==> config.mk <==
export PLATFORM = asap7
export DESIGN_NAME = jt34061_vtimer_flat
export DESIGN_NICKNAME = d
export VERILOG_FILES = /design/src/rtl/jt34061_pkg.sv /design/src/rtl/jt34061_vtimer_if.sv /design/src/rtl/jt34061_cnt.sv /design/src/rtl/jt34061_vtimer.sv /design/src/flat_wrapper.sv
export SDC_FILE = /design/constraint.sdc
export NUM_CORES = 1
export LEC_CHECK = 0
export BUFFER_PORTS_ARGS = -buffer_cell BUFx2_ASAP7_75t_R
export CORE_MARGIN = 0.5
export CORE_UTILIZATION = 55
export CORNER = TC
export CTS_CLUSTER_DIAMETER = 10
export DETAILED_ROUTE_END_ITERATION = 10
export GPL_TIMING_DRIVEN = 0
export HOLD_SLACK_MARGIN = 3.0
export PLACE_DENSITY_LB_ADDON = 0.05
export SYNTH_ARGS = -nofsm -noshare
export SYNTH_HDL_FRONTEND = slang
export SYNTH_SLANG_ARGS = --single-unit
==> constraint.sdc <==
# times in ps, capacitances in fF
create_clock -name clk -period 640 [get_ports clk]
set_input_delay 96 -clock clk [delete_from_list [all_inputs] [get_ports clk]]
set_output_delay 96 -clock clk [all_outputs]
set_load 2 [all_outputs]
==> src/rtl/jt34061_pkg.sv <==
// Shared constants for the JT34061 video timing slice: data width,
// register file indices and the timing register reset defaults.
package jt34061_pkg;

  localparam int W = 12;

  typedef enum logic [3:0] {
    HS_END      = 4'd0,
    HB_END      = 4'd1,
    HB_START    = 4'd2,
    H_TOTAL     = 4'd3,
    VS_END      = 4'd4,
    VB_END      = 4'd5,
    VB_START    = 4'd6,
    V_TOTAL     = 4'd7,
    DISP_UPDATE = 4'd8,
    DISP_START  = 4'd9,
    V_INT       = 4'd10,
    CONTROL1    = 4'd11,
    CONTROL2    = 4'd12,
    STATUS      = 4'd13,
    XY_OFFSET   = 4'd14
  } reg_idx_e;

  localparam logic [W-1:0] RST_HS_END     = 12'h010;
  localparam logic [W-1:0] RST_HB_END     = 12'h020;
  localparam logic [W-1:0] RST_HB_START   = 12'h1E0;
  localparam logic [W-1:0] RST_H_TOTAL    = 12'h200;
  localparam logic [W-1:0] RST_VS_END     = 12'h004;
  localparam logic [W-1:0] RST_VB_END     = 12'h010;
  localparam logic [W-1:0] RST_VB_START   = 12'h0F0;
  localparam logic [W-1:0] RST_V_TOTAL    = 12'h100;
  localparam logic [W-1:0] RST_V_INT      = 12'h0F0;
  localparam logic [W-1:0] RST_DISP_START = 12'h000;

  // Visible window is [lo, hi); an empty or inverted window never opens.
  function automatic logic in_window(input logic [W-1:0] cnt,
                                     input logic [W-1:0] lo,
                                     input logic [W-1:0] hi);
    return (cnt >= lo) && (cnt < hi);
  endfunction

endpackage

==> src/rtl/jt34061_vtimer_if.sv <==
// Timing register inputs and decoded video timing outputs of jt34061_vtimer.
// master = register file side, slave = the timing core.
interface jt34061_vtimer_if;
  import jt34061_pkg::*;

  logic         pxl_cen;
  logic [W-1:0] hs_end;
  logic [W-1:0] hb_end;
  logic [W-1:0] hb_start;
  logic [W-1:0] h_total;
  logic [W-1:0] vs_end;
  logic [W-1:0] vb_end;
  logic [W-1:0] vb_start;
  logic [W-1:0] v_total;
  logic [W-1:0] v_int;
  logic [W-1:0] disp_start;
  logic         int_ack;

  logic [W-1:0] h_cnt;
  logic [W-1:0] v_cnt;
  logic         hs;
  logic         vs;
  logic         lhbl;
  logic         lvbl;
  logic         int_n;
  logic [W-1:0] disp_addr;
  logic         row_ld;

  modport master (
    output pxl_cen, hs_end, hb_end, hb_start, h_total,
           vs_end, vb_end, vb_start, v_total, v_int, disp_start, int_ack,
    input  h_cnt, v_cnt, hs, vs, lhbl, lvbl, int_n, disp_addr, row_ld
  );

  modport slave (
    input  pxl_cen, hs_end, hb_end, hb_start, h_total,
           vs_end, vb_end, vb_start, v_total, v_int, disp_start, int_ack,
    output h_cnt, v_cnt, hs, vs, lhbl, lvbl, int_n, disp_addr, row_ld
  );

endinterface

==> src/rtl/jt34061_cnt.sv <==
// One timing axis: counter wrapping at total, with sync and blanking decoded
// from the new count in the same clk. Next-state values are exported for the top.
module jt34061_cnt
  import jt34061_pkg::*;
(
  input  logic         clk,
  input  logic         rst,
  input  logic         en_i,
  input  logic [W-1:0] total_i,
  input  logic [W-1:0] sync_end_i,
  input  logic [W-1:0] blk_end_i,
  input  logic [W-1:0] blk_start_i,
  output logic [W-1:0] cnt_o,
  output logic [W-1:0] cnt_nxt_o,
  output logic         sync_o,
  output logic         blank_n_o,
  output logic         blank_n_nxt_o,
  output logic         wrap_o
);

  logic [W-1:0] cnt_q, cnt_d;
  logic         sync_q, sync_d;
  logic         blank_n_q, blank_n_d;

  always_comb begin
    cnt_d     = cnt_q;
    sync_d    = sync_q;
    blank_n_d = blank_n_q;
    // >= so that a total shrunk below the current count wraps at once
    wrap_o    = en_i && (cnt_q >= total_i);
    if (en_i) begin
      cnt_d     = wrap_o ? '0 : cnt_q + 1'b1;
      sync_d    = cnt_d < sync_end_i;
      blank_n_d = in_window(cnt_d, blk_end_i, blk_start_i);
    end
  end

  always_ff @(posedge clk or posedge rst) begin
    if (rst) begin
      cnt_q     <= '0;
      sync_q    <= 1'b0;
      blank_n_q <= 1'b0;
    end else begin
      cnt_q     <= cnt_d;
      sync_q    <= sync_d;
      blank_n_q <= blank_n_d;
    end
  end

  assign cnt_o         = cnt_q;
  assign cnt_nxt_o     = cnt_d;
  assign sync_o        = sync_q;
  assign blank_n_o     = blank_n_q;
  assign blank_n_nxt_o = blank_n_d;

endmodule

==> src/rtl/jt34061_vtimer.sv <==
// JT34061 video timing core: H/V counters, sync/blank, display row address,
// row_ld strobe and vertical interrupt (interrupt present only with JT34061_VINT_EN).
module jt34061_vtimer
  import jt34061_pkg::*;
(
  input  logic             clk,
  input  logic             rst,
  jt34061_vtimer_if.slave  vt_if
);

  logic [W-1:0] h_nxt, v_nxt;
  logic         h_wrap, v_wrap_unused;
  logic         lhbl_nxt_unused, lvbl_nxt;

  jt34061_cnt u_hcnt (
    .clk          (clk),
    .rst          (rst),
    .en_i         (vt_if.pxl_cen),
    .total_i      (vt_if.h_total),
    .sync_end_i   (vt_if.hs_end),
    .blk_end_i    (vt_if.hb_end),
    .blk_start_i  (vt_if.hb_start),
    .cnt_o        (vt_if.h_cnt),
    .cnt_nxt_o    (h_nxt),
    .sync_o       (vt_if.hs),
    .blank_n_o    (vt_if.lhbl),
    .blank_n_nxt_o(lhbl_nxt_unused),
    .wrap_o       (h_wrap)
  );

  jt34061_cnt u_vcnt (
    .clk          (clk),
    .rst          (rst),
    .en_i         (h_wrap),
    .total_i      (vt_if.v_total),
    .sync_end_i   (vt_if.vs_end),
    .blk_end_i    (vt_if.vb_end),
    .blk_start_i  (vt_if.vb_start),
    .cnt_o        (vt_if.v_cnt),
    .cnt_nxt_o    (v_nxt),
    .sync_o       (vt_if.vs),
    .blank_n_o    (vt_if.lvbl),
    .blank_n_nxt_o(lvbl_nxt),
    .wrap_o       (v_wrap_unused)
  );

  logic [W-1:0] disp_q, disp_d;
  logic         row_ld_q, row_ld_d;

  always_comb begin
    disp_d   = disp_q;
    row_ld_d = vt_if.pxl_cen && (h_nxt == vt_if.hb_end) && vt_if.lvbl;
    if (h_wrap) begin
      if (v_nxt == vt_if.vb_end)
        disp_d = vt_if.disp_start;
      else if (lvbl_nxt)
        disp_d = disp_q + 1'b1;
    end
  end

  always_ff @(posedge clk or posedge rst) begin
    if (rst) begin
      disp_q   <= '0;
      row_ld_q <= 1'b0;
    end else begin
      disp_q   <= disp_d;
      row_ld_q <= row_ld_d;
    end
  end

  assign vt_if.disp_addr = disp_q;
  assign vt_if.row_ld    = row_ld_q;

`ifdef JT34061_VINT_EN
  logic int_n_q, int_n_d;

  always_comb begin
    int_n_d = int_n_q;
    if (vt_if.int_ack)
      int_n_d = 1'b1;
    // A new interrupt event beats a simultaneous acknowledge
    if (h_wrap && (v_nxt == vt_if.v_int))
      int_n_d = 1'b0;
  end

  always_ff @(posedge clk or posedge rst) begin
    if (rst) int_n_q <= 1'b1;
    else     int_n_q <= int_n_d;
  end

  assign vt_if.int_n = int_n_q;
`else
  logic unused_int;
  assign unused_int  = ^{vt_if.v_int, vt_if.int_ack};
  assign vt_if.int_n = 1'b1;
`endif

endmodule
==> src/flat_wrapper.sv <==
// flat-port wrapper written by rule: the top's interface ports become plain ports
module jt34061_vtimer_flat import jt34061_pkg::*;
  (clk, rst, vt_if_pxl_cen, vt_if_hs_end, vt_if_hb_end, vt_if_hb_start, vt_if_h_total, vt_if_vs_end, vt_if_vb_end, vt_if_vb_start, vt_if_v_total, vt_if_v_int, vt_if_disp_start, vt_if_int_ack, vt_if_h_cnt, vt_if_v_cnt, vt_if_hs, vt_if_vs, vt_if_lhbl, vt_if_lvbl, vt_if_int_n, vt_if_disp_addr, vt_if_row_ld);
  jt34061_vtimer_if vt_if_i ();
  input  logic clk;
  input  logic rst;
  input wire logic [$bits(vt_if_i.pxl_cen)-1:0] vt_if_pxl_cen;
  input wire logic [$bits(vt_if_i.hs_end)-1:0] vt_if_hs_end;
  input wire logic [$bits(vt_if_i.hb_end)-1:0] vt_if_hb_end;
  input wire logic [$bits(vt_if_i.hb_start)-1:0] vt_if_hb_start;
  input wire logic [$bits(vt_if_i.h_total)-1:0] vt_if_h_total;
  input wire logic [$bits(vt_if_i.vs_end)-1:0] vt_if_vs_end;
  input wire logic [$bits(vt_if_i.vb_end)-1:0] vt_if_vb_end;
  input wire logic [$bits(vt_if_i.vb_start)-1:0] vt_if_vb_start;
  input wire logic [$bits(vt_if_i.v_total)-1:0] vt_if_v_total;
  input wire logic [$bits(vt_if_i.v_int)-1:0] vt_if_v_int;
  input wire logic [$bits(vt_if_i.disp_start)-1:0] vt_if_disp_start;
  input wire logic [$bits(vt_if_i.int_ack)-1:0] vt_if_int_ack;
  output wire logic [$bits(vt_if_i.h_cnt)-1:0] vt_if_h_cnt;
  output wire logic [$bits(vt_if_i.v_cnt)-1:0] vt_if_v_cnt;
  output wire logic [$bits(vt_if_i.hs)-1:0] vt_if_hs;
  output wire logic [$bits(vt_if_i.vs)-1:0] vt_if_vs;
  output wire logic [$bits(vt_if_i.lhbl)-1:0] vt_if_lhbl;
  output wire logic [$bits(vt_if_i.lvbl)-1:0] vt_if_lvbl;
  output wire logic [$bits(vt_if_i.int_n)-1:0] vt_if_int_n;
  output wire logic [$bits(vt_if_i.disp_addr)-1:0] vt_if_disp_addr;
  output wire logic [$bits(vt_if_i.row_ld)-1:0] vt_if_row_ld;
  assign vt_if_i.pxl_cen = vt_if_pxl_cen;
  assign vt_if_i.hs_end = vt_if_hs_end;
  assign vt_if_i.hb_end = vt_if_hb_end;
  assign vt_if_i.hb_start = vt_if_hb_start;
  assign vt_if_i.h_total = vt_if_h_total;
  assign vt_if_i.vs_end = vt_if_vs_end;
  assign vt_if_i.vb_end = vt_if_vb_end;
  assign vt_if_i.vb_start = vt_if_vb_start;
  assign vt_if_i.v_total = vt_if_v_total;
  assign vt_if_i.v_int = vt_if_v_int;
  assign vt_if_i.disp_start = vt_if_disp_start;
  assign vt_if_i.int_ack = vt_if_int_ack;
  assign vt_if_h_cnt = vt_if_i.h_cnt;
  assign vt_if_v_cnt = vt_if_i.v_cnt;
  assign vt_if_hs = vt_if_i.hs;
  assign vt_if_vs = vt_if_i.vs;
  assign vt_if_lhbl = vt_if_i.lhbl;
  assign vt_if_lvbl = vt_if_i.lvbl;
  assign vt_if_int_n = vt_if_i.int_n;
  assign vt_if_disp_addr = vt_if_i.disp_addr;
  assign vt_if_row_ld = vt_if_i.row_ld;
  jt34061_vtimer u_core (.clk(clk), .rst(rst), .vt_if(vt_if_i));
endmodule
==> results_dict.tcl <==
set metrics [dict create \
    power_leakage_nw 77.9 \
    crit_start "u_core.u_vcnt.cnt_o[3]" \
    via_count 7383 \
    fin_crit_ps 587 \
    yosysUniqueCellTypes 46 \
    synth.most_common_cell "INVx1" \
    synth_flop_cell "DFFASRHQNx1" \
    slowest_delay_ps 86 \
    antenna_cells 0 \
    end_kind "flip-flop" \
    cts.repair.resized 0 \
    cts-root-buf "BUFx4" \
    start_kind "flip-flop" \
    finalWirelength_mm 2.05 \
    yosys_register_bits 41 \
    min_path_type "in2async" \
    start_util_pct 56.2 \
    io_pins 166 \
    clock_latency_ps 59 \
    synth_area_leaders "DFFASRHQNx1 19%, XNOR2x2 8.4%, OA21x2 5.9%" \
    synthTopCellsByCount "72 x INVx1, 46 x OA21x2, 44 x AO21x1" \
    grt_pass1_wl_mm 3.19 \
    track_usage_pct 14.8 \
    ys_seq_area_share_pct 19.4 \
    io_buffers 150 \
    slew_headroom_pct 69.2 \
    dp.cells 930 \
    ys.warnings.count 1 \
    drt-initial-drc-count 141 \
    critical_path_class "reg2reg" \
    arrival_ps 629 \
    final.fill_count 811 \
    grt-ovfl-total 0 \
    final_nets 973 \
    layout.cells.non_filler 937 \
    grt_max_degree 24 \
    h-tree-depth 2 \
    clock_skew_ps 3.90 \
    netlist.area_leader.share_pct 19.4 \
    wl_per_cell_um 2.19 \
    dpl.hpwl_mm 1.63 \
    row_count 44 \
    fmax_mhz 1700 \
    chipHeight_um 13.1 \
    cts_max_path_buffers 2 \
    ff_latch_area_um2 15.5 \
    maxCapViolCount 0 \
    max_slew.worst_pin.slew_ps 98.7 \
    cts_tree "built" \
    drc 0 \
    syn_inst 650 \
    clk_pin_slew_ps 26 \
    fin_hold_ws_ps 51.6 \
    path_common_cell "OR5x1" \
    gp_congestion 0.601 \
    numCtsBuffers 5 \
    finalHoldViolations 0 \
    ir_drop_v 0.00200 \
    syn-cell-area_um2 80.0 \
    die_w_um 13.1 \
    async_reset_ff_share_pct 100 \
    crit_fanout 9 \
    drt_first_pass_iters 4 \
    multi_input_area_um2 58.1 \
    setup_viol 0 \
    slew_viol_final 0 \
    grt_pass1_vias 6904 \
    status "finished, final reports clean" \
    cts_sinks 41 \
    ant_nets 0 \
    area_growth_pct 20.5 \
    rsz0062_at_grt "false" \
    synth_area_per_cell_um2 0.123 \
    rr_startpoint "u_core.u_vcnt.cnt_o[3]" \
    yosysTopAreaCell "DFFASRHQNx1" \
    final_core_util_pct 67.7 \
    die-area_um2 171 \
    cts_setup_buffers 0 \
    cellPowerDensity_nw_per_um2 6450 \
    worstPathRequired_ps 682 \
    core_um2 142 \
    cts_hold_buf 0 \
    totalNegativeSetupSlack_ps 0 \
    worst-r2r-cell-count 13 \
    vias_per_cell 7.88 \
    timing.final.crit_share_pct 91.7 \
    crit_chain "OR5x1 -> OR5x1 -> OR3x1 -> XNOR2x1 -> OA31x2 -> XNOR2x2 -> AOI211x1 -> OA211x2 -> OAI21x1 -> AND3x1 -> BUFx6f -> AND5x2 -> AO221x2" \
    crit_slowest_cell "DFFASRHQNx1" \
    drive_above_1_share_pct 50.1 \
]
## worst max-delay path: cells and delay by family (launching register included)
kind	cells	cell delay, ps
simple gates	5	250
compound gates	5	143
flops	1	86
xor+xnor	2	64
buf+inv	1	23
## power by group
group | switching [mW] | total [mW] | internal [mW]
combinational | 0.234 | 0.472 | 0.238
sequential | 0.0195 | 0.101 | 0.0819
clock | 0.0271 | 0.0485 | 0.0214
## kinds of logic (layout without fill, tap and decap cells)
family / after synthesis / count (layout) / share of synthesized area, %
flip-flops: 41 / 41 / 19.4
AND/OR/NAND/NOR: 205 / 205 / 24.6
XOR/XNOR: 51 / 51 / 10.3
AO/OA/AOI/OAI: 219 / 219 / 34.0
other: 1 / 42 / 0.0546
buffers and inverters: 111 / 269 / 8.00
adder cells (fa/ha/maj): 22 / 22 / 3.61
## sequential cells by signal, indices dropped and copies added (netlist names)
| name | flops |
|---|---|
| u_core.u_hcnt.blank_n_o | 1 |
| u_core.u_hcnt.cnt_o | 12 |
| u_core.vt_if.disp_addr | 12 |
| u_core.u_vcnt.sync_o | 1 |
| u_core.u_vcnt.blank_n_o | 1 |
| u_core.u_vcnt.cnt_o | 12 |
| u_core.vt_if.row_ld | 1 |
| u_core.u_hcnt.sync_o | 1 |
## layer usage
layer | vias up | global-route usage [%] | routed length [um]
M1 | 2727 | - | -
M7 | - | 0 | 0
M4 | 109 | 2.81 | 222
M6 | 0 | 0 | 0
M2 | 3961 | 33.5 | 713
M5 | 0 | 2.80 | 63
M3 | 586 | 32.1 | 1050
## cell usage in the layout, fill, tap and decap left out, drive strengths merged, types with 6 or more instances in the layout
cell / n
TIEHI: 42
AO22: 12
OAI22: 13
BUF: 196
NOR2: 26
AND4: 17
OR4: 16
AOI211: 9
MAJ: 22
AO221: 13
AO21: 44
AND5: 7
OA21: 46
OA211: 22
OAI21: 14
OR3: 25
XNOR2: 46
AND3: 14
NAND2: 31
OA22: 13
OR2: 29
OR5: 6
INV: 73
NAND3: 8
DFFASRHQN: 41
AND2: 25
## layout make-up
class	count	share of cell area, %
multi-input cells	497	60.2
flip-flops and latches	41	16.1
repair buffers	151	11.7
plain buffers	39	3.37
inverters	72	3.28
well taps	88	2.66
tie cells	42	1.90
clock buffers	6	0.741
clock inverters	1	0.0756
## metrics by stage
stage | area (um2) | setup slack (ps) | total power [mW]
after floorplan | 81.8 | 92.9 | 0.489
after global placement | 95.3 | 43.4 | 0.566
after detailed placement | 95.7 | 39.4 | 0.571
after CTS | 96.5 | 58.7 | 0.619
after global routing | 96.5 | 39.7 | 0.643
final | 96.5 | 53.1 | 0.622
## final timing paths
kind	to	slack [ps]
setup / recovery	u_core.vt_if.disp_addr[10]	53
min in group clk	u_core.vt_if.disp_addr[1]	58
max in group asynchronous	u_core.u_vcnt.cnt_o[8]	517
setup reg to reg	u_core.vt_if.disp_addr[10]	53
hold / removal	u_core.u_hcnt.blank_n_o	52
hold reg to reg	u_core.u_hcnt.sync_o	75
Note: power is estimated with default switching activity, not from simulation.
